<file path="config.mk">
export PLATFORM = asap7
export DESIGN_NAME = umi_rr_arbiter
export DESIGN_NICKNAME = d
export VERILOG_FILES = /design/src/rtl/umi_arb_pkg.sv /design/src/rtl/umi_rr_pick.sv /design/src/rtl/umi_rr_arbiter.sv
export SDC_FILE = /design/constraint.sdc
export NUM_CORES = 1
export LEC_CHECK = 0
export BUFFER_PORTS_ARGS = -buffer_cell BUFx4_ASAP7_75t_R
export CAP_MARGIN = 20
export CORE_AREA = 2.5 2.5 40.8 41
export CORNER = BC
export CTS_CLUSTER_SIZE = 30
export DETAILED_ROUTE_END_ITERATION = 12
export DIE_AREA = 0 0 43.3 43.5
export GPL_TIMING_DRIVEN = 0
export PLACE_DENSITY_LB_ADDON = 0.08
export SKIP_LAST_GASP = 1
export SLEW_MARGIN = 20
export SYNTH_ARGS = -nofsm -noshare
export SYNTH_HDL_FRONTEND = slang
export SYNTH_HIERARCHICAL = 1
export SYNTH_MINIMUM_KEEP_SIZE = 0
export SYNTH_SLANG_ARGS = --single-unit
</file>
<file path="constraint.sdc">
# times in ps, capacitances in fF
create_clock -name clk -period 385 [get_ports clk]
set_clock_uncertainty 5 [all_clocks]
set_input_delay 0 -clock clk [delete_from_list [all_inputs] [get_ports clk]]
set_output_delay 0 -clock clk [all_outputs]
set_load 1 [all_outputs]
</file>
<file path="src/rtl/umi_arb_pkg.sv">
// umi_arb_pkg: shared helpers for the UMI request arbiter
// and its sibling TX-side schedulers.
`define UMI_FLD(bus, i, w) \
    bus[umi_arb_pkg::fld_off(int'(i), (w)) +: (w)]
`define UMI_BEAT_T(cw, aw, dw) \
    struct packed { \
        logic [(cw)-1:0] cmd; \
        logic [(aw)-1:0] dstaddr; \
        logic [(aw)-1:0] srcaddr; \
        logic [(dw)-1:0] data; \
    }

package umi_arb_pkg;

    function automatic int clog2_min1(input int n);
        return (n <= 2) ? 1 : $clog2(n);
    endfunction

    function automatic int fld_off(input int idx, input int w);
        return idx * w;
    endfunction

endpackage

</file>
<file path="src/rtl/umi_rr_pick.sv">
// umi_rr_pick: rotating priority encoder with optional
// owner hold, purely combinational.
module umi_rr_pick
    import umi_arb_pkg::*;
#(
    parameter int N  = 2,
    parameter int SW = 1
) (
    input  logic [N-1:0]  req,
    input  logic [SW-1:0] ptr,
    input  logic          hold,
    output logic [SW-1:0] sel,
    output logic          any
);

    function automatic logic [SW-1:0] wrap(input int v);
        return (v >= N) ? SW'(v - N) : SW'(v);
    endfunction

    logic found;

    always_comb begin
        sel   = ptr;
        any   = |req;
        found = hold && req[ptr];
        // scan ptr+1 .. ptr+N, so ptr itself is checked last
        for (int k = 1; k <= N; k++) begin
            if (!found && req[wrap(int'(ptr) + k)]) begin
                sel   = wrap(int'(ptr) + k);
                found = 1'b1;
            end
        end
    end

endmodule

</file>
<file path="src/rtl/umi_rr_arbiter.sv">
// umi_rr_arbiter: N-to-1 UMI request arbiter, round-robin
// with a burst allowance and a fully registered output.
module umi_rr_arbiter
    import umi_arb_pkg::*;
#(
    parameter int N         = 2,
    parameter int DW        = 256,
    parameter int AW        = 64,
    parameter int CW        = 32,
    parameter int MAX_BURST = 4,
    localparam int SW       = clog2_min1(N)
) (
    input  logic            clk,
    input  logic            nreset,
    input  logic [N-1:0]    in_valid,
    output logic [N-1:0]    in_ready,
    input  logic [N*CW-1:0] in_cmd,
    input  logic [N*AW-1:0] in_dstaddr,
    input  logic [N*AW-1:0] in_srcaddr,
    input  logic [N*DW-1:0] in_data,
    output logic            out_valid,
    input  logic            out_ready,
    output logic [CW-1:0]   out_cmd,
    output logic [AW-1:0]   out_dstaddr,
    output logic [AW-1:0]   out_srcaddr,
    output logic [DW-1:0]   out_data,
    output logic [SW-1:0]   out_src
);

    localparam int BW = $clog2(MAX_BURST + 1);
    localparam logic [BW-1:0] BMAX    = BW'(MAX_BURST);
    localparam logic [SW-1:0] OWN_RST = SW'(N - 1);

    typedef `UMI_BEAT_T(CW, AW, DW) beat_t;

    logic [SW-1:0] owner;
    logic [SW-1:0] sel;
    logic [BW-1:0] burst_cnt;
    logic [BW-1:0] burst_nxt;
    logic          load_en;
    logic          any;
    logic          hold;
    logic          xfer;
    beat_t         beat_d;
    beat_t         beat_q;

    assign load_en = !out_valid || out_ready;

    // burst_cnt==0 only after reset: nobody owns the
    // stream yet, so the scan from owner+1 starts at port 0
    assign hold = (burst_cnt != '0) && (burst_cnt < BMAX);

    umi_rr_pick #(
        .N  (N),
        .SW (SW)
    ) u_pick (
        .req  (in_valid),
        .ptr  (owner),
        .hold (hold),
        .sel  (sel),
        .any  (any)
    );

    assign xfer = load_en && any;

    always_comb begin
        in_ready = '0;
        if (xfer) begin
            in_ready[sel] = 1'b1;
        end
    end

    always_comb begin
        beat_d         = '0;
        beat_d.cmd     = `UMI_FLD(in_cmd, sel, CW);
        beat_d.dstaddr = `UMI_FLD(in_dstaddr, sel, AW);
        beat_d.srcaddr = `UMI_FLD(in_srcaddr, sel, AW);
        beat_d.data    = `UMI_FLD(in_data, sel, DW);
    end

    always_comb begin
        burst_nxt = BW'(1);
        if (sel == owner) begin
            burst_nxt = (burst_cnt >= BMAX) ? BMAX
                                            : burst_cnt + 1'b1;
        end
    end

    always_ff @(posedge clk or negedge nreset) begin
        if (!nreset) begin
            out_valid <= 1'b0;
            beat_q    <= '0;
            out_src   <= '0;
            owner     <= OWN_RST;
            burst_cnt <= '0;
        end else if (load_en) begin
            out_valid <= any;
            if (any) begin
                beat_q    <= beat_d;
                out_src   <= sel;
                owner     <= sel;
                burst_cnt <= burst_nxt;
            end
        end
    end

    assign out_cmd     = beat_q.cmd;
    assign out_dstaddr = beat_q.dstaddr;
    assign out_srcaddr = beat_q.srcaddr;
    assign out_data    = beat_q.data;

endmodule

</file>
After elaboration in Yosys (flattened, before gate mapping):

Index checks and enable logic that the tools add are counted.

* reductions and logical operators: 13
* equality and inequality tests: 1
* $lt $le $gt $ge: 9
* mux-type cells: 16
* add/subtract/negate cells: 5
* shift operators: 4

Operators with widths (number)
* 512-bit by 10-bit indexed part select with 256-bit output: 1
* 128-bit by 8-bit indexed part select with 64-bit output: 2
* 64-bit by 7-bit indexed part select with 32-bit output: 1
* 1-bit two-way mux: 12
* 1-bit by 2-bit less-than comparator with 1-bit output, second input constant: 4
* 1-bit logical AND: 6
* 3-bit two-way mux: 2
* 1-bit by 2-bit adder with 3-bit output, second input constant: 1
* 3-bit by 1-bit adder with 3-bit output, second input constant: 1
* 3-bit by 2-bit greater-or-equal comparator with 1-bit output, second input constant: 1
* 3-bit greater-or-equal comparator, second input constant: 1
* 1-bit logical NOT: 3
* 3-bit less-than comparator, second input constant: 1
* 3-bit nonzero test: 1
* 1-bit by 1-bit adder with 2-bit output, second input constant: 1
* 2-bit greater-or-equal comparator, second input constant: 1
* 2-bit two-way mux: 1
* 2-bit AND reduction: 1
* 2-bit OR reduction: 1
* 1-bit subtractor, second input constant: 2
* 1-bit demux with 1-bit select: 1
* 1-bit equality test: 1
* 1-bit greater-or-equal comparator, second input constant: 1
* 1-bit logical OR: 1

* output and inout bits: 420
* register bits after elaboration: 422
* input bits: 837
* word-level logic and storage cells: 56

Logic depth before layout (Yosys ltp):

Gate-level depths: netlist of the first run.

* depth after elaboration: 15
* depth in mapped cells: 10
* mapped depth without buffers: 7

Hierarchy:

The synthesis of the first run kept the hierarchy.

Modules (own cells, without submodules)
* umi_rr_arbiter: seq. area each 159.972 um2, instances 1, cells each 2713, area each 346.115 um2
* umi_rr_pick: seq. area each 0.000 um2, instances 1, cells each 5, area each 0.539 um2

Worst setup path after synthesis of the first run:

OpenSTA, ideal clock, no wires.

* path kind: register to register
* start point: register burst_cnt[0]
* end point: register burst_cnt[1]
* setup time: 15.3 ps
* path buffers: 2
* clock period less this slack: 236.2 ps
* setup slack: 148.8 ps
* data arrival time: 215.9 ps
* required time: 364.7 ps
* stages on the path, launching flop included: 10
* cells stage by stage: DFFASRHQNx1 AND2x2 NOR2x1 XNOR2x1 OA21x2 BUFx6f BUFx3 XNOR2x2 OR5x1 OAI21x1

* word-level cells in the longest chain between the ends: 11
* elaborated cells between the ends (all ways): 16
* classes of those cells: add/sub: 1; order compare: 2; eq/ne: 1; mux: 5; reduce/logical: 7

RTL lines
* start, declared: line umi_rr_arbiter.sv:38 `logic [BW-1:0] burst_cnt;`
* start signal, assigned: line umi_rr_arbiter.sv:102 `burst_cnt <= burst_nxt;`
* 3-bit less-than comparator or 3-bit nonzero test (tied branches): line umi_rr_arbiter.sv:51 `assign hold = (burst_cnt != '0) && (burst_cnt < BMAX);`
* 1-bit logical AND (*): line umi_rr_arbiter.sv:51
* named net hold: line umi_rr_arbiter.sv:42 `logic hold;`
* 1-bit logical AND (*): line umi_rr_pick.sv:25 `found = hold && req[ptr];`
* 1-bit logical NOT: line umi_rr_pick.sv:28 `if (!found && req[wrap(int'(ptr) + k)]) begin`
* 1-bit logical AND: line umi_rr_pick.sv:28
* 1-bit two-way mux: line umi_rr_pick.sv:28
* 1-bit logical NOT: line umi_rr_pick.sv:28
* 1-bit logical AND: line umi_rr_pick.sv:28
* 1-bit two-way mux (*): line umi_rr_pick.sv:28
* named net sel: line umi_rr_arbiter.sv:37 `logic [SW-1:0] sel;`
* 1-bit equality test (*): line umi_rr_arbiter.sv:83 `if (sel == owner) begin`
* 3-bit two-way mux (*): line umi_rr_arbiter.sv:83

The timed path passes the listed nets; every way through them passes the cells marked *.
A chain may end at the register's enable or synchronous reset.

Worst setup path after layout of the first run:

* start point: register burst_cnt[0]
* end point: output in_ready[1]

* word-level cells in the longest chain between the ends: 14
* elaborated cells between the ends (all ways): 17
* classes of those cells: order compare: 3; mux: 6; reduce/logical: 8

RTL lines
* 3-bit less-than comparator or 3-bit nonzero test (tied branches): line umi_rr_arbiter.sv:51
* 1-bit logical AND (*): line umi_rr_arbiter.sv:51
* named net hold: line umi_rr_arbiter.sv:42
* 1-bit logical AND (*): line umi_rr_pick.sv:25
* 1-bit logical NOT: line umi_rr_pick.sv:28
* 1-bit logical AND: line umi_rr_pick.sv:28
* 1-bit two-way mux: line umi_rr_pick.sv:28
* 1-bit logical NOT: line umi_rr_pick.sv:28
* 1-bit logical AND: line umi_rr_pick.sv:28
* 1-bit two-way mux (*): line umi_rr_pick.sv:28
* named net sel: line umi_rr_arbiter.sv:37
* 1-bit by 2-bit less-than comparator with 1-bit output (implied by the code) or 1-bit greater-or-equal comparator (tied branches): line umi_rr_arbiter.sv:69 `in_ready[sel] = 1'b1;`
* 1-bit logical AND (implied by the code): line umi_rr_arbiter.sv:69
* 1-bit two-way mux (implied by the code): line umi_rr_arbiter.sv:69
* 1-bit demux with 1-bit select (*): line umi_rr_arbiter.sv:69
* 2-bit two-way mux (*): line umi_rr_arbiter.sv:68 `if (xfer) begin`
* end, declared: line umi_rr_arbiter.sv:16 `output logic [N-1:0] in_ready,`

Marks and branches as above.

==> results.json, run 1 <==
{
  "synth_most_common_cell": "INVx1",
  "min_from": "in_data[307]",
  "numCtsBuffers": 27,
  "cp_max_fo": 10,
  "drt-initial-drc-count": 717,
  "hpwl_mm": 15.3,
  "cts_setup_buffers": 0,
  "worst_pin_slew_ps": 274,
  "instances_no_fill": 6922,
  "vias": 41000,
  "reg2reg_depth": 14,
  "core-area_um2": 1460,
  "critPathKind": "reg -> out",
  "status": "finished, violations left",
  "syn_to_final_growth_pct": 93.8,
  "clk_latency_ps": 77,
  "netlist_area_um2": 347,
  "cpPeakStageDelay_ps": 53,
  "hold_class": "in -> reg",
  "fin_crit_sh_pct": 84.2,
  "synthFlopType": "DFFASRHQNx1",
  "start_util_pct": 23.8,
  "hold_buffers": 962,
  "max_freq_ghz": 3.09,
  "nets": 7389,
  "violations": "hold timing",
  "setup_viol": 0,
  "cp.required_ps": 380,
  "portBuffers": 1256,
  "ant_nets": 0,
  "end_kind": "output port",
  "synthCells": 2718,
  "worstPathCellList": "AND2x2, NOR2x1, XNOR2x1, OA21x2, BUFx6f, BUFx3, BUFx2, NAND2x1, INVx1, BUFx4",
  "ff2ff_setup_slack_ps": 71,
  "cpMaxStageDelayCell": "DFFASRHQNx1",
  "cp-start-kind": "register",
  "wl_m4_mm": 3.02,
  "fill_cells": 8739,
  "clk_path_buf_depth": 3,
  "root_buffer": "BUFx8",
  "irDropWorstVdd_uv": 5070,
  "drive_above_1_share_pct": 61.5,
  "wl_mm": 19.1,
  "synth_common_cells": "838 x INVx1, 422 x DFFASRHQNx1, 419 x NAND2x1",
  "rsz0062_at_grt": "false",
  "seq_area_frac_synth_pct": 46.1,
  "relSlewSlack_pct": 14.2,
  "die_area_um2": 1880,
  "htree_levels": 1,
  "grt_max_degree": 102,
  "holdPathStages": 6,
  "rr_startpoint": "burst_cnt[0]$_DFFE_PN0P_",
  "cts_tree": "done",
  "die_x_um": 43.3,
  "grt_pass1_vias": 33700,
  "wl_per_cell_um": 2.75,
  "drc": 0,
  "seqCellArea_um2": 160,
  "m2Wirelength_mm": 6.08,
  "hold_viol": 411,
  "period_needed_ps": 324,
  "async_reset_ff_share_pct": 100,
  "grt_pass1_wl_mm": 24.7,
  "cts.clk_slew.worst_paths_ps": 16,
  "dr.pass1.iters": 5,
  "r2r_end": "out_data[56]$_DFFE_PN0P_",
  "synth_area_per_cell_um2": 0.128,
  "synth.distinct_cells": 20,
  "drv_cap": 0,
  "synth_warnings": 33,
  "hold_ws_ps": -35.6,
  "drv_slew": 0,
  "n_antenna_cell": 0,
  "synth_top_area_cell": "DFFASRHQNx1",
  "grt_overflow": 0,
  "via_per_inst": 5.93,
  "gp_congestion": 0.579,
  "yosysTopAreaCellShare_pct": 46.1,
  "route.m3.wl_mm": 8.01,
  "cts.sinks": 422,
  "core.rowCount": 141,
  "yosys_register_bits": 422,
  "p_per_area_nw_per_um2": 14000,
  "ios": 1257,
  "p_leak_nw": 372,
  "yosys-top-cells-area": "DFFASRHQNx1 46%, AOI21x1 14%, OA211x2 14%",
  "gr-usage-all-layers_pct": 11.3,
  "holdPathEnd": "out_data[51]$_DFFE_PN0P_",
  "placed_cells": 4752,
  "fp.dieH_um": 43.5,
  "crit_arrival_ps": 319,
  "multi_input_area_um2": 136
}
[report_power, final]
group | total, W | internal (W) | switching, W | leakage [nW]
Clock | 0.00137 | 0.000721 | 0.000650 | 9.99
Combinational | 0.00527 | 0.00302 | 0.00225 | 311
Sequential | 0.00279 | 0.00234 | 0.000445 | 51.2
[worst max-delay path: cells and delay by family, from the launching register on]
family / cells / cell delay, ps
buffers and inverters: 5 / 96
AOI/OAI and AO/OA: 1 / 18
and+or+nand+nor: 3 / 54
xor gates and xnor gates: 1 / 16
DFF: 1 / 53
[layout by cell type (no fill, tap or decap), drive strengths merged]
cell type / count
BUF: 3611
INV: 843
DFFASRHQN: 422
TIEHI: 422
NAND2: 419
OA211: 416
AOI21: 416
OAI21: 4
AO21: 3
NOR2: 3
OA21: 3
XNOR2: 2
AOI22: 1
AND2: 1
OR5: 1
CKINVDC: 1
OR2: 1
[cell families after synthesis]
kind of cell              Yosys count  synth area share [%]
buffers and inverters            1025                  14.7
AOI/OAI and AO/OA                 843                  28.3
and+or+nand+nor                   425                  10.7
DFF                               422                  46.1
xor gates and xnor gates            2                0.0967
other                               1                0.0126
[sequential cells by signal (all words and copies together) (netlist names)]
name / flops
out_src: 1
out_cmd: 32
out_data: 256
out_dstaddr: 64
owner: 1
burst_cnt: 3
out_srcaddr: 64
out_valid: 1
[worst max path at each step]
stage / from / endpoint / depth (start not counted)
finish: burst_cnt[0]$_DFFE_PN0P_ / in_ready[1] / 10
global route: burst_cnt[0]$_DFFE_PN0P_ / in_ready[1] / 10
CTS: burst_cnt[0]$_DFFE_PN0P_ / in_ready[1] / 10
detailed placement: burst_cnt[0]$_DFFE_PN0P_ / out_data[36]$_DFFE_PN0P_ / 10
global placement: nreset / owner$_DFFE_PN1P_ / 1
floorplan: burst_cnt[0]$_DFFE_PN0P_ / burst_cnt[1]$_DFFE_PN0P_ / 9
[area by class of cell]
cell class,instances,share of cell area (%)
tie,422,2.75
clock inverter,5,0.104
tap,353,1.53
multi-input combinational,1270,20.2
clock buffer,41,1.46
buffer,186,2.10
inverter,839,5.46
timing repair buffer,3384,42.6
sequential,422,23.8
[metrics by stage]
stage | cell area (µm²) | setup TNS (ps) | setup slack (ps) | total power, W | util (%)
2_1_floorplan | 365 | 0 | 149 | 0.00488 | -
3_3_place_gp | 504 | -157 | -113 | 0.00685 | 34.6
3_5_place_dp | 505 | 0 | 112 | 0.00682 | 34.7
4_1_cts | 586 | 0 | 52.7 | 0.00878 | 40.3
5_1_grt | 672 | 0 | 41.2 | 0.00981 | 46.2
6_report | 672 | 0 | 61.0 | 0.00942 | 46.2
[metal layers]
metal  share of wire [%]  GRT usage, %
M7                 0.010             0
M4                    16          9.34
M3                    42          19.2
M5                    10          7.83
M6                0.0052             0
M2                    32          20.5
Power figures use the tool's default switching activity.
==> inputs of run 2 (changes only) <==
- ABC_AREA: default -> 1
- CORE_AREA: 2.5 2.5 40.8 41 -> 2.5 2.5 40.9 41.1
- DIE_AREA: 0 0 43.3 43.5 -> 0 0 43.4 43.6
- clock period: 385 -> 285 ps (I/O delays scaled with it)
==> run 2 against run 1 <==
Count of clock-buffer cells in the layout is 6 lower. Wire length is 2.1% higher. Clock power is 43% higher. Combinational power is 61% higher. Cell count is 0.40% higher. First-iteration DRC count is 33% lower. The flow still finishes with violations (hold timing). Sequential power is 20% higher. Global-route usage hardly changed.
==> results.json, run 2 <==
{
  "status": "finished, violations left",
  "violations": "hold timing",
  "grt_max_degree": 88,
  "clk_path_buf_depth": 3,
  "cts_tree": "done",
  "die_area_um2": 1890,
  "synth_warnings": 33,
  "setup_tns_ps": 0,
  "grt_overflow": 0,
  "gp_congestion": 0.601,
  "rsz0062_at_grt": "false",
  "clk_latency_ps": 76,
  "wl_mm": 19.5,
  "final_common_cell": "BUFx2",
  "p_per_area_nw_per_um2": 19800,
  "dr.pass1.iters": 5,
  "synth_common_cells": "426 x INVx1, 423 x AOI21x1, 423 x NAND2x1",
  "gr-usage-all-layers_pct": 11.3,
  "synth.distinct_cells": 22,
  "hold_class": "in -> reg",
  "ios": 1257,
  "multi_input_area_um2": 173,
  "cp-start-kind": "register",
  "power.internal_w": 0.00828,
  "sw_frac_of_total_pct": 40.1,
  "drv_cap": 0,
  "yosys-top-cells-area": "DFFASRHQNx1 43%, AOI21x1 13%, OAI21x1 13%",
  "core.rowCount": 142,
  "drv_slew": 0,
  "ant_nets": 0,
  "netlist_area_um2": 369,
  "wl_per_cell_um": 2.80,
  "vias": 41800,
  "root_buffer": "BUFx8",
  "irDropWorstVdd_uv": 5790,
  "hold_ws_ps": -41.7,
  "syn_to_final_growth_pct": 88.9,
  "cts.sinks": 422,
  "start_util_pct": 25.1,
  "die_x_um": 43.4,
  "grt_pass1_vias": 33500,
  "drt-initial-drc-count": 478,
  "placed_cells": 4768,
  "instances_no_fill": 6950,
  "setup_viol": 0,
  "synth_most_common_cell": "INVx1",
  "grt_pass1_wl_mm": 24.9,
  "n_antenna_cell": 0,
  "async_reset_ff_share_pct": 100,
  "numCtsBuffers": 27,
  "htree_levels": 1,
  "seqCellArea_um2": 160,
  "final_cell_mix": "2197 x BUFx2, 1256 x BUFx4, 425 x INVx1, 423 x AOI21x1, 423 x NAND2x1",
  "pwr-share-comb_pct": 61.6,
  "largest_register_ffs": 256,
  "seq_power_share_pct": 24.3,
  "drc": 0,
  "p_leak_nw": 380,
  "yosysTopAreaCellShare_pct": 43.4,
  "synth_area_per_cell_um2": 0.135,
  "critPathKind": "reg -> reg",
  "fin_crit_sh_pct": 96.1,
  "relSlewSlack_pct": 20.6,
  "p_sw_w": 0.00554,
  "core-area_um2": 1470,
  "crit_arrival_ps": 334,
  "synth_top_area_cell": "DFFASRHQNx1",
  "synthFlopType": "DFFASRHQNx1",
  "nets": 7411,
  "seq_area_frac_synth_pct": 43.4,
  "end_kind": "register",
  "portBuffers": 1256,
  "cp.required_ps": 345,
  "yosys_register_bits": 422,
  "cts.clk_slew.worst_paths_ps": 15,
  "hold_viol": 413,
  "clkPwrFrac_pct": 14.2,
  "fp.dieH_um": 43.6,
  "synthCells": 2730,
  "via_per_inst": 6.02,
  "max_freq_ghz": 3.65,
  "fill_cells": 7780,
  "worst_pin_slew_ps": 254,
  "drive_above_1_share_pct": 61.5,
  "hpwl_mm": 15.4,
  "cp_max_fo": 10,
  "period_needed_ps": 274
}
## run 2: changes by cell type in the layout (fill, tap and decap cells not counted), sizes merged, moves of 3 or more
cell	change
NAND2	+6
BUF	+4
AOI21	+7
OAI21	+416
OA211	-416
INV	-406
CKINVDC	+5
AND2	+416
OA21	-3
## run 2: power groups by stage
stage	Clock (W)	Sequential, W	Combinational (W)
after floorplan	0	0.00339	0.00460
after global placement	0	0.00344	0.00759
after detailed placement	0	0.00341	0.00759
after CTS	0.00199	0.00336	0.00803
after global routing	0.00206	0.00339	0.00894
final	0.00196	0.00336	0.00851
## run 2: cell type report
cell class	instances	share of cell area, %
buffer	183	2.45
clock inverter	14	0.393
tie	422	2.65
clock buffer	35	1.41
inverter	429	2.71
sequential	422	23.0
timing repair buffer	3397	41.1
multi-input combinational	1692	24.8
tap	356	1.49
## run 2: cell families after synthesis
kind of cell | after synthesis | share of synthesized area, %
buffers and inverters | 615 | 9.75
AND/OR/NAND/NOR | 846 | 20.1
AO/OA/AOI/OAI | 844 | 26.7
flip-flops | 422 | 43.4
XOR/XNOR | 2 | 0.0869
other | 1 | 0.0119
## run 2: repair_timing
item / 4_1_cts / 5_1_grt
setup buffers: 4 / 5
endpoints found under the setup margin: 2 / 57
pin swaps: 2 / 2
resized for setup: 13 / 2
hold endpoints to repair: 634 / 477
hold buffers: 965 / 1161
cloned: 1 / 0
## run 2: critical path, cell delays in order (launching register included)
cell	delay (ps)
DFFASRHQNx1	47
INVx2	9
AOI21x1	20
NAND2x2	11
NAND2x2	9
OAI21x1	9
BUFx6f	16
INVx6	8
BUFx16f	15
BUFx3	18
BUFx2	37
AOI21x1	16
OAI21x1	10
BUFx2	15
## run 2: final timing paths
check / from / to / slack, ps / depth (start not counted)
worst max-delay path: burst_cnt[2]$_DFFE_PN0P_ / out_srcaddr[61]$_DFFE_PN0P_ / 11 / 13
worst min-delay path: in_data[200] / out_data[200]$_DFFE_PN0P_ / -42 / 5
worst max register to register: burst_cnt[2]$_DFFE_PN0P_ / out_srcaddr[61]$_DFFE_PN0P_ / 11 / 13
worst min register to register: out_src$_DFFE_PN0P_ / out_src$_DFFE_PN0P_ / 36 / 1
max in group asynchronous: nreset / owner$_DFFE_PN1P_ / 45 / 10
min in group asynchronous: nreset / out_data[88]$_DFFE_PN0P_ / 2 / 6
## run 2: routing by layer
layer  track usage, %  up-vias  routed length (µm)
M2               21.8    22500                6480
M6                  0        0                   0
M5               5.63        6                1580
M7                  0        -                   0
M4               8.02      833                2770
M3               20.7     2753                8630
M1                  -    15700                   -
## run 2: through the flow
stage | util (%) | hold slack [ps] | area (µm²) | setup slack [ps] | total power [W]
after global placement | 35.8 | 17.0 | 526 | -258 | 0.0110
after floorplan | - | -30.8 | 387 | 69.4 | 0.00798
after CTS | 41.6 | -68.2 | 611 | 3.10 | 0.0134
final | 47.4 | -41.7 | 697 | 11.0 | 0.0138
after detailed placement | 35.9 | -2.12 | 528 | 17.7 | 0.0110
after global routing | 47.4 | -47.3 | 697 | 0.0248 | 0.0144
==> inputs of run 3 (changes only) <==
- CORE_AREA: 2.5 2.5 40.9 41.1 -> 2.5 2.5 39.9 40.1
- DIE_AREA: 0 0 43.4 43.6 -> 0 0 42.4 42.6
- SYNTH_HIERARCHICAL: 1 -> default
- SYNTH_MINIMUM_KEEP_SIZE: 0 -> default
==> run 3 against run 2 <==
The run still ends with hold timing unresolved. Critical path depth is 3 lower. Sequential power up 20%. Wire length shrank 4.7%. Non-clock buffer count shrank 81. Clock power increased by 7%. Largest power group unchanged.
==> results.json, run 3 <==
{
  "synth_warnings": 1,
  "clk_latency_ps": 78,
  "wl_per_cell_um": 2.70,
  "portBuffers": 1256,
  "synth-simple-area-share_pct": 31.5,
  "wl_mm": 18.5,
  "hpwl_mm": 15.0,
  "worstPathCellList": "INVx1, AOI21x1, NAND2x1, NAND3x1, AOI21x1, BUFx5, BUFx2, BUFx3, NAND2x1, NAND2x1",
  "setup_slack_ps": 12.3,
  "synth_top_area_cell": "DFFASRHQNx1",
  "wl_m4_mm": 2.76,
  "fill_cells": 8172,
  "core-area_um2": 1390,
  "ant_nets": 0,
  "synth_area_per_cell_um2": 0.131,
  "hold_class": "in -> reg",
  "seqCellArea_um2": 160,
  "cp_max_fo": 23,
  "final_common_cell": "BUFx2",
  "gr-usage-all-layers_pct": 11.5,
  "irDropWorstVdd_uv": 8280,
  "period_needed_ps": 273,
  "drt-initial-drc-count": 407,
  "synth_most_common_cell": "NAND2x1",
  "fin_crit_sh_pct": 95.7,
  "grt_max_degree": 96,
  "yosys_register_bits": 422,
  "placed_cells": 4707,
  "ios": 1257,
  "p_leak_nw": 397,
  "synth_common_cells": "839 x NAND2x1, 422 x DFFASRHQNx1, 422 x INVx1",
  "yosys-top-cells-area": "DFFASRHQNx1 46%, NAND2x1 21%, AOI21x1 14%",
  "status": "finished, violations left",
  "die_area_um2": 1810,
  "setup_viol": 0,
  "grt_pass1_wl_mm": 23.9,
  "topRoutingLayerUsed": "M7",
  "nets": 7327,
  "cp-start-kind": "register",
  "synthAdderAreaFrac_pct": 0,
  "synthCells": 2680,
  "worst_pin_slew_ps": 289,
  "largest_register_ffs": 256,
  "drv_cap": 0,
  "violations": "hold timing",
  "core.rowCount": 138,
  "clk_path_buf_depth": 3,
  "fp.dieH_um": 42.6,
  "grt_pass1_vias": 31700,
  "ff2ff_setup_slack_ps": 12,
  "cts_tree": "done",
  "via_per_inst": 5.78,
  "cts.sinks": 422,
  "worst_path_most_repeated_cell": "NAND2x1",
  "critPathKind": "reg -> reg",
  "relSlewSlack_pct": 9.55,
  "start_util_pct": 25.2,
  "grt_overflow": 0,
  "cts.clk_slew.worst_paths_ps": 13,
  "root_buffer": "BUFx8",
  "gp_congestion": 0.595,
  "drive_above_1_share_pct": 61.0,
  "yosysTopAreaCellShare_pct": 45.6,
  "max_freq_ghz": 3.67,
  "dr.pass1.iters": 4,
  "numCtsBuffers": 28,
  "hold_ws_ps": -45.8,
  "seq_area_frac_synth_pct": 45.6,
  "synth.distinct_cells": 20,
  "synth-compound-area-share_pct": 14.3,
  "drv_slew": 0,
  "power.total_w": 0.0151,
  "end_kind": "register",
  "route.m3.wl_mm": 7.70,
  "n_antenna_cell": 0,
  "async_reset_ff_share_pct": 100,
  "multi_input_area_um2": 161,
  "final_cell_mix": "2180 x BUFx2, 1254 x BUFx4, 839 x NAND2x1",
  "cpMaxStageDelayCell": "DFFASRHQNx1",
  "synthFlopType": "DFFASRHQNx1",
  "netlist_area_um2": 351,
  "hold_viol": 416,
  "syn_to_final_growth_pct": 92.3,
  "final_util_pct": 48.5,
  "synth_comb_area_leader": "simple AND/OR/NAND/NOR gates",
  "synth_xor_area_share_pct": 0,
  "cp.required_ps": 342,
  "drc": 0,
  "instances_no_fill": 6856,
  "vias": 39600,
  "dp_slack_ps": 21.0,
  "cpPeakStageDelay_ps": 52,
  "p_per_area_nw_per_um2": 22400,
  "crit_arrival_ps": 330,
  "m2Wirelength_mm": 6.18,
  "die_x_um": 42.4,
  "htree_levels": 1
}
-- run 3: cell count changes after synthesis, sizes merged, moves of 2 or more --
cell,before,now
NAND2,425,841
OAI21,420,5
BUF,186,140
INV,429,424
AOI21,423,419
NOR2,4,1
AO21,1,3
OA21,0,2
OR2,0,2
-- run 3: through the flow --
stage          TNS (ps)  hold WS (ps)  area (µm²)
2_1_floorplan         0         -30.8         369
3_3_place_gp     -18272          13.8         508
3_5_place_dp          0          3.02         509
4_1_cts           -1.54         -81.0         591
5_1_grt          -0.671         -51.9         675
6_report              0         -45.8         675
-- run 3: cell families after synthesis --
family                 count (synthesis)
flip-flops                           422
buffers and inverters                564
AND/OR/NAND/NOR                     1263
AO/OA/AOI/OAI                        430
other                                  1
-- run 3: final cells by class --
cell class | instances | area share, %
Tie cell | 422 | 2.73
Buffer | 137 | 1.71
Clock buffer | 44 | 1.72
Sequential cell | 422 | 23.7
Timing Repair Buffer | 3362 | 42.0
Inverter | 424 | 2.75
Tap cell | 346 | 1.49
Clock inverter | 6 | 0.110
Multi-Input combinational cell | 1693 | 23.8
-- run 3: final timing paths --
kind / end / cells after the start / startpoint
setup / recovery: out_data[216]$_DFFE_PN0P_ / 10 / burst_cnt[2]$_DFFE_PN0P_
hold / removal: out_data[150]$_DFFE_PN0P_ / 5 / in_data[150]
setup reg to reg: out_data[216]$_DFFE_PN0P_ / 10 / burst_cnt[2]$_DFFE_PN0P_
hold reg to reg: out_src$_DFFE_PN0P_ / 2 / out_src$_DFFE_PN0P_
max in group asynchronous: out_data[240]$_DFFE_PN0P_ / 9 / nreset
min in group asynchronous: out_data[12]$_DFFE_PN0P_ / 8 / nreset
-- run 3: worst max-delay path: cells and delay by family, from the launching register on --
family	cells	cell delay (ps)
buffers and inverters	4	114
AOI/OAI and AO/OA	2	23
and+or+nand+nor	4	51
DFF	1	52
-- run 3: per-layer routing --
metal / vias up / track usage (%)
M7: - / 0
M6: 24 / 0.160
M5: 24 / 7.63
M4: 779 / 9.55
M3: 2598 / 19.5
M2: 21100 / 20.9
M1: 15100 / -
-- run 3: timing repair --
item	CTS	global route
hold endpoints to repair	777	421
setup endpoints to repair	2	180
hold buffers	953	1146
setup buffers	1	1
-- run 3: power by group --
group	total, W	internal [W]	switching, W
clock network	0.00209	0.00116	0.000925
registers	0.00404	0.00373	0.000311
logic	0.00898	0.00464	0.00433
total	0.0151	0.00953	0.00557
